`config.mk`:
```
export PLATFORM = ihp-sg13g2
export DESIGN_NAME = lc3_pipe_controller_flat
export DESIGN_NICKNAME = d
export VERILOG_FILES = /design/src/rtl/lc3_pipe_controller_if.sv /design/src/rtl/lc3_pipe_controller.sv /design/src/flat_wrapper.sv
export SDC_FILE = /design/constraint.sdc
export NUM_CORES = 1
export LEC_CHECK = 0
export BUFFER_PORTS_ARGS = -buffer_cell sg13g2_buf_2
export CORE_AREA = 18 18 81 84
export DETAILED_ROUTE_END_ITERATION = 6
export DIE_AREA = 0 0 99 102
export PLACE_DENSITY = 0.72
export SETUP_SLACK_MARGIN = 0.15
export SYNTH_ARGS = -nofsm -noshare
export SYNTH_HDL_FRONTEND = slang
export SYNTH_SLANG_ARGS = --single-unit
```
`constraint.sdc`:
```
create_clock -name clock -period 2.4 [get_ports clock]
set_input_delay 0.48 -clock clock [delete_from_list [all_inputs] [get_ports clock]]
set_output_delay 0.48 -clock clock [all_outputs]
set_load 0.05 [all_outputs]
```
`src/rtl/lc3_pipe_controller_if.sv`:
```
// Signal bundle between the LC-3 pipeline controller (master) and the stages/memory port it steers (slave).
interface lc3_pipe_controller_if;
   logic        complete_data;
   logic        complete_instr;
   logic [15:0] IR;
   logic [15:0] IR_Exec;
   logic [2:0]  NZP;
   logic        enable_updatePC;
   logic        enable_fetch;
   logic        enable_decode;
   logic        enable_execute;
   logic        enable_writeback;
   logic        br_taken;
   logic [1:0]  mem_state;
   logic        bypass_alu_1;
   logic        bypass_alu_2;

   modport master (
      input  complete_data, complete_instr, IR, IR_Exec, NZP,
      output enable_updatePC, enable_fetch, enable_decode, enable_execute, enable_writeback,
      output br_taken, mem_state, bypass_alu_1, bypass_alu_2
   );

   modport slave (
      output complete_data, complete_instr, IR, IR_Exec, NZP,
      input  enable_updatePC, enable_fetch, enable_decode, enable_execute, enable_writeback,
      input  br_taken, mem_state, bypass_alu_1, bypass_alu_2
   );
endinterface

```
`src/rtl/lc3_pipe_controller.sv`:
```
// LC-3 five-stage pipeline controller: stage enables, memory-access FSM, control stall, operand bypass.
// Build option LC3_CTRL_BYPASS_EN: forward ALU results; when undefined, dependences insert one bubble.
module lc3_pipe_controller (
   input logic                   clock,
   input logic                   reset,
   lc3_pipe_controller_if.master pipe
);
   typedef enum logic [1:0] {
      MEM_READ  = 2'd0,
      MEM_IND   = 2'd1,
      MEM_WRITE = 2'd2,
      MEM_IDLE  = 2'd3
   } mem_state_t;

   localparam logic [3:0] OP_BR  = 4'b0000;
   localparam logic [3:0] OP_ADD = 4'b0001;
   localparam logic [3:0] OP_LD  = 4'b0010;
   localparam logic [3:0] OP_ST  = 4'b0011;
   localparam logic [3:0] OP_AND = 4'b0101;
   localparam logic [3:0] OP_LDR = 4'b0110;
   localparam logic [3:0] OP_STR = 4'b0111;
   localparam logic [3:0] OP_NOT = 4'b1001;
   localparam logic [3:0] OP_LDI = 4'b1010;
   localparam logic [3:0] OP_STI = 4'b1011;
   localparam logic [3:0] OP_JMP = 4'b1100;

   function automatic logic is_alu(input logic [3:0] op);
      return (op == OP_ADD) || (op == OP_AND) || (op == OP_NOT);
   endfunction

   function automatic logic is_mem(input logic [3:0] op);
      return (op == OP_LD) || (op == OP_LDR) || (op == OP_LDI) ||
             (op == OP_ST) || (op == OP_STR) || (op == OP_STI);
   endfunction

   mem_state_t state, state_nxt;
   logic       load_op, load_op_nxt;
   logic       mem_done, mem_done_nxt;
   logic       mem_busy;
   logic [2:0] ramp, ramp_nxt;
   logic [1:0] cs, cs_nxt;
   logic       en_pc_nxt, en_fetch_nxt, en_dec_nxt, en_exe_nxt, en_wb_nxt;
   logic [3:0] op_d, op_x;
   logic [2:0] dr_x;
   logic       dep_ok, dep_1, dep_2, hazard;
   logic       unused_bits;

   assign op_d = pipe.IR[15:12];
   assign op_x = pipe.IR_Exec[15:12];
   assign dr_x = pipe.IR_Exec[11:9];
   assign unused_bits = ^{pipe.IR[11:9], pipe.IR[4:3], pipe.IR_Exec[8:0]};

   assign dep_ok = pipe.enable_execute && is_alu(op_x) &&
                   (is_alu(op_d) || (op_d == OP_LDR) || (op_d == OP_STR));
   assign dep_1  = dep_ok && (pipe.IR[8:6] == dr_x);
   assign dep_2  = dep_ok && is_alu(op_d) && !pipe.IR[5] && (pipe.IR[2:0] == dr_x);

`ifdef LC3_CTRL_BYPASS_EN
   assign pipe.bypass_alu_1 = dep_1;
   assign pipe.bypass_alu_2 = dep_2;
   assign hazard            = 1'b0;
`else
   assign pipe.bypass_alu_1 = 1'b0;
   assign pipe.bypass_alu_2 = 1'b0;
   assign hazard            = dep_1 || dep_2;
`endif

   assign pipe.br_taken = pipe.enable_updatePC && (cs == 2'd1) &&
                          ((op_x == OP_JMP) || ((op_x == OP_BR) && |(dr_x & pipe.NZP)));
   assign pipe.mem_state = state;

   always_comb begin
      state_nxt   = state;
      load_op_nxt = load_op;
      case (state)
         MEM_IDLE: begin
            // complete_data is deliberately ignored while idle
            if (pipe.enable_execute && is_mem(op_x)) begin
               load_op_nxt = (op_x == OP_LD) || (op_x == OP_LDR) || (op_x == OP_LDI);
               if ((op_x == OP_LD) || (op_x == OP_LDR))      state_nxt = MEM_READ;
               else if ((op_x == OP_ST) || (op_x == OP_STR)) state_nxt = MEM_WRITE;
               else                                          state_nxt = MEM_IND;
            end
         end
         MEM_IND:  if (pipe.complete_data) state_nxt = load_op ? MEM_READ : MEM_WRITE;
         default:  if (pipe.complete_data) state_nxt = MEM_IDLE;
      endcase

      mem_busy     = (state != MEM_IDLE) || (state_nxt != MEM_IDLE);
      mem_done_nxt = (state != MEM_IDLE) && (state_nxt == MEM_IDLE);
      ramp_nxt     = (!mem_busy && (ramp != 3'd4)) ? ramp + 3'd1 : ramp;

      if (state != MEM_IDLE)                                     cs_nxt = cs;
      else if (cs != 2'd0)                                       cs_nxt = cs - 2'd1;
      else if (pipe.enable_decode && ((op_d == OP_BR) || (op_d == OP_JMP))) cs_nxt = 2'd3;
      else                                                       cs_nxt = 2'd0;

      en_pc_nxt    = (ramp_nxt >= 3'd1);
      en_fetch_nxt = (ramp_nxt >= 3'd1);
      en_dec_nxt   = (ramp_nxt >= 3'd2);
      en_exe_nxt   = (ramp_nxt >= 3'd3);
      en_wb_nxt    = (ramp_nxt >= 3'd4);

      if (!pipe.complete_instr) begin
         en_pc_nxt    = 1'b0;
         en_fetch_nxt = 1'b0;
         en_dec_nxt   = 1'b0;
      end
      if (cs_nxt[1]) begin
         en_pc_nxt    = 1'b0;
         en_fetch_nxt = 1'b0;
      end
      if (cs_nxt != 2'd0) en_dec_nxt = 1'b0;
      if (cs_nxt == 2'd1) en_pc_nxt  = 1'b1;
      if (hazard) begin
         en_pc_nxt    = 1'b0;
         en_fetch_nxt = 1'b0;
         en_dec_nxt   = 1'b0;
         en_exe_nxt   = 1'b0;
      end
      // first cycle after a memory sequence: writeback only for loads
      if (mem_done) en_wb_nxt = load_op;
      if (mem_busy) begin
         en_pc_nxt    = 1'b0;
         en_fetch_nxt = 1'b0;
         en_dec_nxt   = 1'b0;
         en_exe_nxt   = 1'b0;
         en_wb_nxt    = 1'b0;
      end
   end

   always_ff @(posedge clock) begin
      if (!reset) begin
         state                 <= MEM_IDLE;
         load_op               <= 1'b0;
         mem_done              <= 1'b0;
         ramp                  <= 3'd0;
         cs                    <= 2'd0;
         pipe.enable_updatePC  <= 1'b0;
         pipe.enable_fetch     <= 1'b0;
         pipe.enable_decode    <= 1'b0;
         pipe.enable_execute   <= 1'b0;
         pipe.enable_writeback <= 1'b0;
      end else begin
         state                 <= state_nxt;
         load_op               <= load_op_nxt;
         mem_done              <= mem_done_nxt;
         ramp                  <= ramp_nxt;
         cs                    <= cs_nxt;
         pipe.enable_updatePC  <= en_pc_nxt;
         pipe.enable_fetch     <= en_fetch_nxt;
         pipe.enable_decode    <= en_dec_nxt;
         pipe.enable_execute   <= en_exe_nxt;
         pipe.enable_writeback <= en_wb_nxt;
      end
   end
endmodule

```
`src/flat_wrapper.sv`:
```
// flat-port wrapper written by rule: the top's interface ports become plain ports
module lc3_pipe_controller_flat 
  (clock, reset, pipe_complete_data, pipe_complete_instr, pipe_IR, pipe_IR_Exec, pipe_NZP, pipe_enable_updatePC, pipe_enable_fetch, pipe_enable_decode, pipe_enable_execute, pipe_enable_writeback, pipe_br_taken, pipe_mem_state, pipe_bypass_alu_1, pipe_bypass_alu_2);
  lc3_pipe_controller_if pipe_i ();
  input logic clock;
  input logic reset;
  input wire logic [$bits(pipe_i.complete_data)-1:0] pipe_complete_data;
  input wire logic [$bits(pipe_i.complete_instr)-1:0] pipe_complete_instr;
  input wire logic [$bits(pipe_i.IR)-1:0] pipe_IR;
  input wire logic [$bits(pipe_i.IR_Exec)-1:0] pipe_IR_Exec;
  input wire logic [$bits(pipe_i.NZP)-1:0] pipe_NZP;
  output wire logic [$bits(pipe_i.enable_updatePC)-1:0] pipe_enable_updatePC;
  output wire logic [$bits(pipe_i.enable_fetch)-1:0] pipe_enable_fetch;
  output wire logic [$bits(pipe_i.enable_decode)-1:0] pipe_enable_decode;
  output wire logic [$bits(pipe_i.enable_execute)-1:0] pipe_enable_execute;
  output wire logic [$bits(pipe_i.enable_writeback)-1:0] pipe_enable_writeback;
  output wire logic [$bits(pipe_i.br_taken)-1:0] pipe_br_taken;
  output wire logic [$bits(pipe_i.mem_state)-1:0] pipe_mem_state;
  output wire logic [$bits(pipe_i.bypass_alu_1)-1:0] pipe_bypass_alu_1;
  output wire logic [$bits(pipe_i.bypass_alu_2)-1:0] pipe_bypass_alu_2;
  assign pipe_i.complete_data = pipe_complete_data;
  assign pipe_i.complete_instr = pipe_complete_instr;
  assign pipe_i.IR = pipe_IR;
  assign pipe_i.IR_Exec = pipe_IR_Exec;
  assign pipe_i.NZP = pipe_NZP;
  assign pipe_enable_updatePC = pipe_i.enable_updatePC;
  assign pipe_enable_fetch = pipe_i.enable_fetch;
  assign pipe_enable_decode = pipe_i.enable_decode;
  assign pipe_enable_execute = pipe_i.enable_execute;
  assign pipe_enable_writeback = pipe_i.enable_writeback;
  assign pipe_br_taken = pipe_i.br_taken;
  assign pipe_mem_state = pipe_i.mem_state;
  assign pipe_bypass_alu_1 = pipe_i.bypass_alu_1;
  assign pipe_bypass_alu_2 = pipe_i.bypass_alu_2;
  lc3_pipe_controller u_core (.clock(clock), .reset(reset), .pipe(pipe_i));
endmodule
```
==> out/summary.txt, run 1 <==
Int Power: 0.000465 W
Crit end category: primary output
Synth Register Bits: 14
Hold Crit Class: flip-flop to flip-flop
Synth Cell Area: 1620 µm²
Via density: 5.39
Die Y: 102 µm
Crit path largest cell delay: 0.18 ns
Max Freq: 0.627 GHz
Peak fanout along the critical path: 3
1st-iter DRT viols: 78
Core area: 4010 µm²
I/O pin cnt: 49
Layout cell share with drive strength beyond 1: 0.245
Die area: 10100 µm²
Vias in the first global route: 869
Post-Route WL: 3410 µm
Clock Skew: 0.00598 ns
Sequential Power Share: 0.602
Final cell count without fillers: 159
Combinational group share of total power: 0.285
Final setup fails: 0
Setup bufs post-CTS: 0
Fin crit share: 0.665
Metal3 WL: 1460 µm
Wl on Metal2: 1920 µm
CP arrival: 1.12 ns
Yosys cell types: 28
Clk sinks: 14
H-Tree Depth: 1
Prevailing post-synth register cell: dfrbpq_1
Syn_area_per_cell: 14.3 µm²
Power density over the cells: 321 nW/µm²
Least-Margin Pin Slew: 0.209 ns
DR vias: 857
First-pass DRT Iterations: 4
RSZ-0062 raised after global routing: false
Final Critical Period: 1.60 ns
# fillers: 253
Root Buffer: buf_2
DR WL/cell: 21.5 µm
Pleak: 131 nW
Clock latency on the worst-skew pair: 0.18 ns
Antenna violations before repair: 0
Hold WS: 0.341 ns
Cell family with most CP delay: simple AND/OR/NAND/NOR gates
Gr usage total: 0.0482
Pin count of the biggest net entering global routing: 9
Drt drc: 0
First-pass GRT wire length: 5440 µm
Clock buffer depth: 2
VDD IR-drop max: 2620 µV
Switching Power: 0.000183 W
Status: finished clean
GRT overflow: 0
Initial core utilization: 0.404
Max-fanout violation count: 0
Final Hold Viols: 0
DPL Wire Length: 2910 µm
Max transition margin: 0.917
TNS Setup: 0 ns
Clock power frac: 0.113
Post-CTS sizing: 0
Die extent in x: 99 µm
Max-cap violations: 0
ANT cells: 0
GPL Wtd Cong: 0.468
WP data required: 1.92 ns
Buf+Inv Stages, Crit Path: 2
Crit Path Class: input port to primary output
Fin util: 0.503
Max layer used: Metal4
Total Nets Final: 200
Final Max Tran Viols: 0
CP Launch Type: input port
Syn. warnings: 1
Num CTS Buffers: 3
Number of cells after detailed placement: 156
DR WL Metal4: 36 µm
Hold_buf cts: 0
Num tapcells: 0
Buffers on Ports: 32
Clk slew on worst S/H paths: 0.08 ns
Slowest stage cell, crit path: buf_2
CTS tree: done
Critical Path, Cell by Cell: buf_2, and2_1, a221oi_1, nor3_1, nor2_1, nor3_1, buf_2
Sequential share of the synthesized area: 0.423
Switching share of total power: 0.282
Row cnt: 17
Cell count after synthesis: 113
Antenna-violating nets left: 0
P&R area growth vs syn: 24.5%
[final cells by class]
type                    count  area (µm²)  share of cell area
multi-input cells          87         860               0.426
flip-flops and latches     14         686               0.340
repair buffers             32         290               0.144
tie cells                  16         116              0.0576
inverters                   7        38.1              0.0189
clock buffers               3        27.2              0.0135
[cells in the mapped netlist, types with 2 or more instances]
master     n  area share
a21oi_1    6       0.034
nor3_1     8       0.045
dfrbpq_1  14        0.42
xnor2_1    4       0.036
buf_1      3       0.013
o21ai_1    5       0.028
nand4_1    3       0.020
nand2b_1   3       0.017
nor2_1    11       0.049
a22oi_1    3       0.020
xor2_1     6       0.054
a221oi_1   2       0.018
nand2_1   13       0.058
nor2b_1    3       0.017
and2_1    10       0.056
inv_1      7       0.024
[worst paths after layout]
kind / startpoint / endpoint / slack (ns) / depth (start not counted)
worst max register to register: u_core.pipe.mem_state[0] / u_core.pipe.enable_fetch / 1.34 / 5
worst min-delay path: u_core.load_op / u_core.load_op / 0.34 / 2
worst min register to register: u_core.load_op / u_core.load_op / 0.34 / 2
worst max-delay path: pipe_IR_Exec[9] / pipe_br_taken / 0.80 / 7
[layer usage]
| metal | track usage | up-vias |
|---|---|---|
| Metal1 | - | 468 |
| Metal2 | 0.134 | 381 |
| Metal3 | 0.0654 | 8 |
| Metal4 | 0 | 0 |
| Metal5 | 0 | - |
[state kept, by name, summed over array words and instances, names as in the netlist]
name	count
u_core.ramp	3
u_core.cs	2
u_core.pipe.mem_state	2
u_core.load_op	1
u_core.mem_done	1
u_core.pipe.enable_decode	1
u_core.pipe.enable_execute	1
u_core.pipe.enable_fetch	1
u_core.pipe.enable_updatePC	1
u_core.pipe.enable_writeback	1
[cells by family after synthesis]
| kind of cell | share of synthesized area |
|---|---|
| other | 0.00896 |
| XOR/XNOR | 0.0896 |
| flip-flops | 0.423 |
| buffers and inverters | 0.0370 |
| AND/OR/NAND/NOR | 0.333 |
| AO/OA/AOI/OAI | 0.109 |
[stage by stage]
step                setup WS, ns  power, W  instance area (µm²)
finish                     0.805  0.000648                 2020
global route               0.712  0.000686                 2020
CTS                        0.802  0.000652                 2020
detailed placement         0.809  0.000582                 1990
global placement           0.834  0.000578                 1990
floorplan                  0.705  0.000527                 1720
[tightest hold or removal path, stage by stage, from the launching register on]
cell and delay [ns]:
dfrbpq_1 0.21, nor2_1 0.07, nor3_1 0.04
[power groups by stage]
stage	Combinational (W)	Clock [W]	Sequential (W)
final	0.000185	0.0000733	0.000390
after detailed placement	0.000185	0	0.000397
after global placement	0.000181	0	0.000397
after CTS	0.000186	0.0000766	0.000389
after global routing	0.000207	0.0000853	0.000394
after floorplan	0.000103	0	0.000424
[cells in the final DEF, fill, tap and decap left out, types with 2 or more instances in the layout]
master,count
a21oi_1,6
a221oi_1,2
a22oi_1,3
and2_1,10
buf_2,35
dfrbpq_1,14
inv_1,7
nand2_1,13
nand2b_1,3
nand4_1,3
nor2_1,11
nor2b_1,3
nor3_1,8
o21ai_1,5
tiehi,14
tielo,2
xnor2_1,4
xor2_1,6
Note: power is estimated with default switching activity, not from simulation.
==> run 2: changes to the inputs <==
clock period = 1.65 ns   (was 2.4 ns; I/O delays follow)
==> run 2 against run 1 <==
Count of clock-buffer cells in the layout did not move. First-iteration DRC count fell by 17%. Critical path depth did not move. Via count fell by 2.9%. Utilization did not move. Flip-flop and latch count did not move. Register-to-register slack got worse by 0.74 ns. Clock skew barely moved. Critical path type unchanged. Critical endpoint unchanged. Highest routed layer unchanged.
==> out/summary.txt, run 2 (synthesized netlist as in run 1, its figures left out) <==
DPL Wire Length: 2860 µm
Die extent in x: 99 µm
Buffers on Ports: 32
I/O pin cnt: 49
Power density over the cells: 465 nW/µm²
1st-iter DRT viols: 65
Gr usage total: 0.0483
Hold_buf cts: 0
R2R setup slack: 0.60 ns
Clk slew on worst S/H paths: 0.08 ns
DR vias: 832
CTS tree: done
Core area: 4010 µm²
Max-fanout violation count: 0
Clk sinks: 14
DR WL/cell: 20.7 µm
Register with the most flip-flops: u_core.ramp
Largest register FFs: 3
Die area: 10100 µm²
Most frequent cells in the layout: 35 x buf_2, 14 x dfrbpq_1, 14 x tiehi
Vias in the first global route: 901
Crit Path Class: input port to primary output
Max-cap violations: 0
Clock latency on the worst-skew pair: 0.18 ns
CP arrival: 0.96 ns
Max transition margin: 0.920
Status: finished clean
Pin count of the biggest net entering global routing: 9
Die Y: 102 µm
ANT cells: 0
Clock buffer depth: 2
Dpl ws: 0.364 ns
Post-route setup slack: 0.359 ns
First-pass GRT wire length: 5440 µm
Hold Path Cell Cnt: 2
Clock Skew: 0.00638 ns
Via density: 5.23
Root Buffer: buf_2
Final setup fails: 0
# fillers: 240
Hold WS: 0.324 ns
GRT overflow: 0
Hold_sp: reset
WP data required: 1.32 ns
Post-CTS sizing: 0
Worst setup startpoint: pipe_IR_Exec[9]
FF-to-FF path depth: 5
Final Critical Period: 1.29 ns
Antenna-violating nets left: 0
H-Tree Depth: 1
VDD IR-drop max: 3960 µV
Layout cell share with drive strength beyond 1: 0.245
Least-Margin Pin Slew: 0.199 ns
P&R area growth vs syn: 24.5%
Hold Crit Endpoint: u_core.pipe.mem_state[0]
Area of the multi-input gates: 860 µm²
Total Nets Final: 200
First-pass DRT Iterations: 4
Hold Crit Class: input port to flip-flop
CP Launch Type: input port
Crit end category: primary output
Setup bufs post-CTS: 0
Num tapcells: 0
Pleak: 133 nW
Most common cell after layout, fill and taps aside: buf_2
Fin crit share: 0.782
Initial core utilization: 0.404
Peak fanout along the critical path: 3
Drt drc: 0
Row cnt: 17
Max Freq: 0.775 GHz
Post-Route WL: 3300 µm
Num CTS Buffers: 3
Worst r2r src: u_core.pipe.mem_state[0]
GPL Wtd Cong: 0.468
Final Hold Viols: 0
RSZ-0062 raised after global routing: false
TNS Setup: 0 ns
Antenna violations before repair: 0
Sequential standard cell area: 686 µm²
R2r endpoint: u_core.pipe.enable_fetch
Final Max Tran Viols: 0
==> run 2: cell counts in the layout (fill, tap and decap cells not counted) <==
Identical to the previous run, type by type.
==> run 2: final cells by class <==
type                            count  area share
Timing Repair Buffer               32       0.144
Tie cell                           16      0.0576
Clock buffer                        3      0.0135
Sequential cell                    14       0.340
Inverter                            7      0.0189
Multi-Input combinational cell     87       0.426
==> run 2: worst max path at each step <==
stage | endpoint | slack [ns] | cells after the start
2_1_floorplan | pipe_br_taken | 0.25 | 5
3_3_place_gp | pipe_br_taken | 0.38 | 7
3_5_place_dp | pipe_br_taken | 0.36 | 7
4_1_cts | pipe_br_taken | 0.36 | 7
5_1_grt | pipe_br_taken | 0.27 | 7
6_report | pipe_br_taken | 0.36 | 7
==> run 2: metrics by stage <==
step            util  std cells  power, W  instance area (µm²)
2_1_floorplan      -        127  0.000767                 1720
3_3_place_gp   0.496        156  0.000841                 1990
3_5_place_dp   0.496        156  0.000846                 1990
4_1_cts        0.503        159  0.000946                 2020
5_1_grt        0.503        159  0.000995                 2020
6_report       0.503        159  0.000937                 2020
==> run 2: power by group <==
part           internal (W)  switching, W  total (W)
sequential         0.000531     0.0000381   0.000569
clock             0.0000367     0.0000650   0.000102
combinational      0.000109      0.000158   0.000267
total              0.000677      0.000261   0.000937
==> run 2: layer usage <==
layer / wire (µm) / vias up / global-route usage
Metal1: - / 467 / -
Metal2: 1790 / 346 / 0.132
Metal3: 1430 / 19 / 0.0676
Metal4: 76 / 0 / 0
Metal5: 0 / - / 0
==> run 2: critical path, cell delays in order <==
cell and delay (ns):
buf_2 0.07, and2_1 0.09, a221oi_1 0.04, nor3_1 0.10, nor2_1 0.06, nor3_1 0.09, buf_2 0.18
==> run 3: changes to the inputs <==
ABC_AREA = 1   (was not set)
clock period = 1.28 ns   (was 1.65 ns; I/O delays follow)
==> run 3 against run 2 <==
First-iteration DRC count decreased by 18%. Flip-flop and latch count unchanged. Critical path depth decreased by 3. Register-to-register slack got worse by 0.41 ns. Worst hold slack got worse by 0.068 ns. Synthesized area decreased by 0.34%. Wire length increased by 2.3%. Via count increased by 6.1%. Largest power group unchanged.
==> out/summary.txt, run 3 <==
Status: finished clean
Buffers on Ports: 32
Row cnt: 17
Crit end category: primary output
Least-Margin Pin Slew: 0.173 ns
1st-iter DRT viols: 53
P&R area growth vs syn: 31.3%
Clk slew on worst S/H paths: 0.08 ns
TNS Setup: 0 ns
Syn. warnings: 1
Max transition margin: 0.931
Dpl ws: 0.0474 ns
CP arrival: 0.85 ns
Via density: 5.22
First-pass GRT wire length: 5000 µm
Antenna-violating nets left: 0
Sequential share of the synthesized area: 0.425
WP data required: 1.02 ns
First-pass DRT Iterations: 4
Final Max Tran Viols: 0
VDD IR-drop max: 5260 µV
Final cell count without fillers: 169
GPL Wtd Cong: 0.436
Pin count of the biggest net entering global routing: 9
Max-fanout violation count: 0
Switching share of total power: 0.335
Max-cap violations: 0
Fin util: 0.529
Int Power: 0.00100 W
Post-route setup slack: 0.177 ns
Critical Path, Cell by Cell: inv_2, nand3_1, nor4_2, buf_8
Cell area after layout: 2120 µm²
Fin crit share: 0.862
Clock buffer depth: 2
Cell taking the most area after synthesis: dfrbpq_1
Drt drc: 0
Root Buffer: buf_2
Peak fanout along the critical path: 3
Initial core utilization: 0.403
Buf+Inv Stages, Crit Path: 2
Die Y: 102 µm
Hold Crit Class: input port to flip-flop
Num tapcells: 0
Antenna violations before repair: 0
H-Tree Depth: 1
Final setup fails: 0
Final Hold Viols: 0
Cell count after synthesis: 116
Core area: 4010 µm²
Power density over the cells: 709 nW/µm²
Synth Cell Area: 1610 µm²
Area post-placement: 2010 µm²
Gr usage total: 0.0450
Register with the most flip-flops: u_core.ramp
Final Critical Period: 1.10 ns
Switching Power: 0.000504 W
Most frequent cells in the layout: 34 x buf_2, 18 x nand2_1, 14 x tiehi
DPL Wire Length: 2790 µm
Crit path largest cell delay: 0.20 ns
Clock latency on the worst-skew pair: 0.18 ns
DR WL/cell: 20.0 µm
Clk sinks: 14
Pleak: 131 nW
Wl on Metal2: 1940 µm
Die extent in x: 99 µm
CP Launch Type: flip-flop
Slowest stage cell, crit path: dfrbpq_1
Combinational group share of total power: 0.391
Post-synth top area share: 0.425
Sequential Power Share: 0.513
Layout cell share with drive strength beyond 1: 0.361
Metal3 WL: 1370 µm
Clock power frac: 0.097
Syn_area_per_cell: 13.9 µm²
DR vias: 883
Total Nets Final: 209
Max Freq: 0.906 GHz
Number of cells after detailed placement: 160
Num CTS Buffers: 3
Post-synth top cells: 18 x nand2_1, 14 x dfrbpq_1, 9 x nand3_1, 9 x o21ai_1
Yosys cell types: 25
I/O pin cnt: 49
Vias in the first global route: 870
Clock Skew: 0.00140 ns
Top cells by area, synth: dfrbpq_1 42%, nand2_1 8.1%, nand2_2 5.4%
Cell family with most CP delay: simple AND/OR/NAND/NOR gates
Most common cell after layout, fill and taps aside: buf_2
Post-Route WL: 3380 µm
GRT overflow: 0
Die area: 10100 µm²
Synth Register Bits: 14
Largest register FFs: 3
ANT cells: 0
RSZ-0062 raised after global routing: true
Crit Path Class: flip-flop to primary output
CTS tree: done
Prevailing post-synth register cell: dfrbpq_1
Most frequent cell after synthesis: nand2_1
DR WL Metal4: 61 µm
run 3: changes by cell type after synthesis, moves of 5 or more:
cell     change
and2_1       -8
nand2_2      +7
nand2_1      +5
nand3_1      +8
run 3: layout make-up:
type	count	area, µm²
tie	16	116
inverter	9	59.9
clock buffer	4	34.5
multi-input combinational	89	860
fill	227	1890
timing repair buffer	37	357
sequential	14	693
run 3: per-layer routing:
| layer | track usage | up-vias | part of all wire |
|---|---|---|---|
| Metal4 | 0 | 2 | 0.018 |
| Metal5 | 0 | - | 0 |
| Metal3 | 0.0639 | 14 | 0.41 |
| Metal1 | - | 481 | - |
| Metal2 | 0.122 | 386 | 0.57 |
run 3: cells by family after synthesis:
| group | after synthesis | synth area share |
|---|---|---|
| compound gates | 16 | 0.0966 |
| xor+xnor | 6 | 0.0539 |
| buf+inv | 11 | 0.0427 |
| flops | 14 | 0.425 |
| other cells | 2 | 0.00899 |
| simple gates | 67 | 0.373 |
run 3: per-stage QoR:
| stage | hold WS [ns] | power (W) |
|---|---|---|
| floorplan | 0.275 | 0.00117 |
| global placement | 0.297 | 0.00131 |
| detailed placement | 0.308 | 0.00132 |
| CTS | 0.250 | 0.00146 |
| global route | 0.246 | 0.00159 |
| finish | 0.256 | 0.00150 |
run 3: what timing repair did:
item | CTS | global route
gates resized for setup | 0 | 9
hold buffers | 0 | 0
setup buffers | 0 | 5
endpoints found under the setup margin | 0 | 8
run 3: final timing paths:
kind | start | endpoint | slack [ns] | depth (start not counted)
setup / recovery | u_core.cs[1] | pipe_br_taken | 0.18 | 4
setup reg to reg | u_core.pipe.mem_state[1] | u_core.pipe.enable_updatePC | 0.19 | 9
hold / removal | reset | u_core.pipe.mem_state[1] | 0.26 | 2
hold reg to reg | u_core.mem_done | u_core.pipe.enable_writeback | 0.33 | 2
run 3: power by group through the flow:
| stage | clock network (W) | logic [W] | registers (W) |
|---|---|---|---|
| 5_1_grt | 0.000171 | 0.000645 | 0.000776 |
| 4_1_cts | 0.000153 | 0.000539 | 0.000772 |
| 3_3_place_gp | 0 | 0.000526 | 0.000783 |
| 3_5_place_dp | 0 | 0.000536 | 0.000787 |
| 6_report | 0.000146 | 0.000588 | 0.000771 |
| 2_1_floorplan | 0 | 0.000302 | 0.000872 |
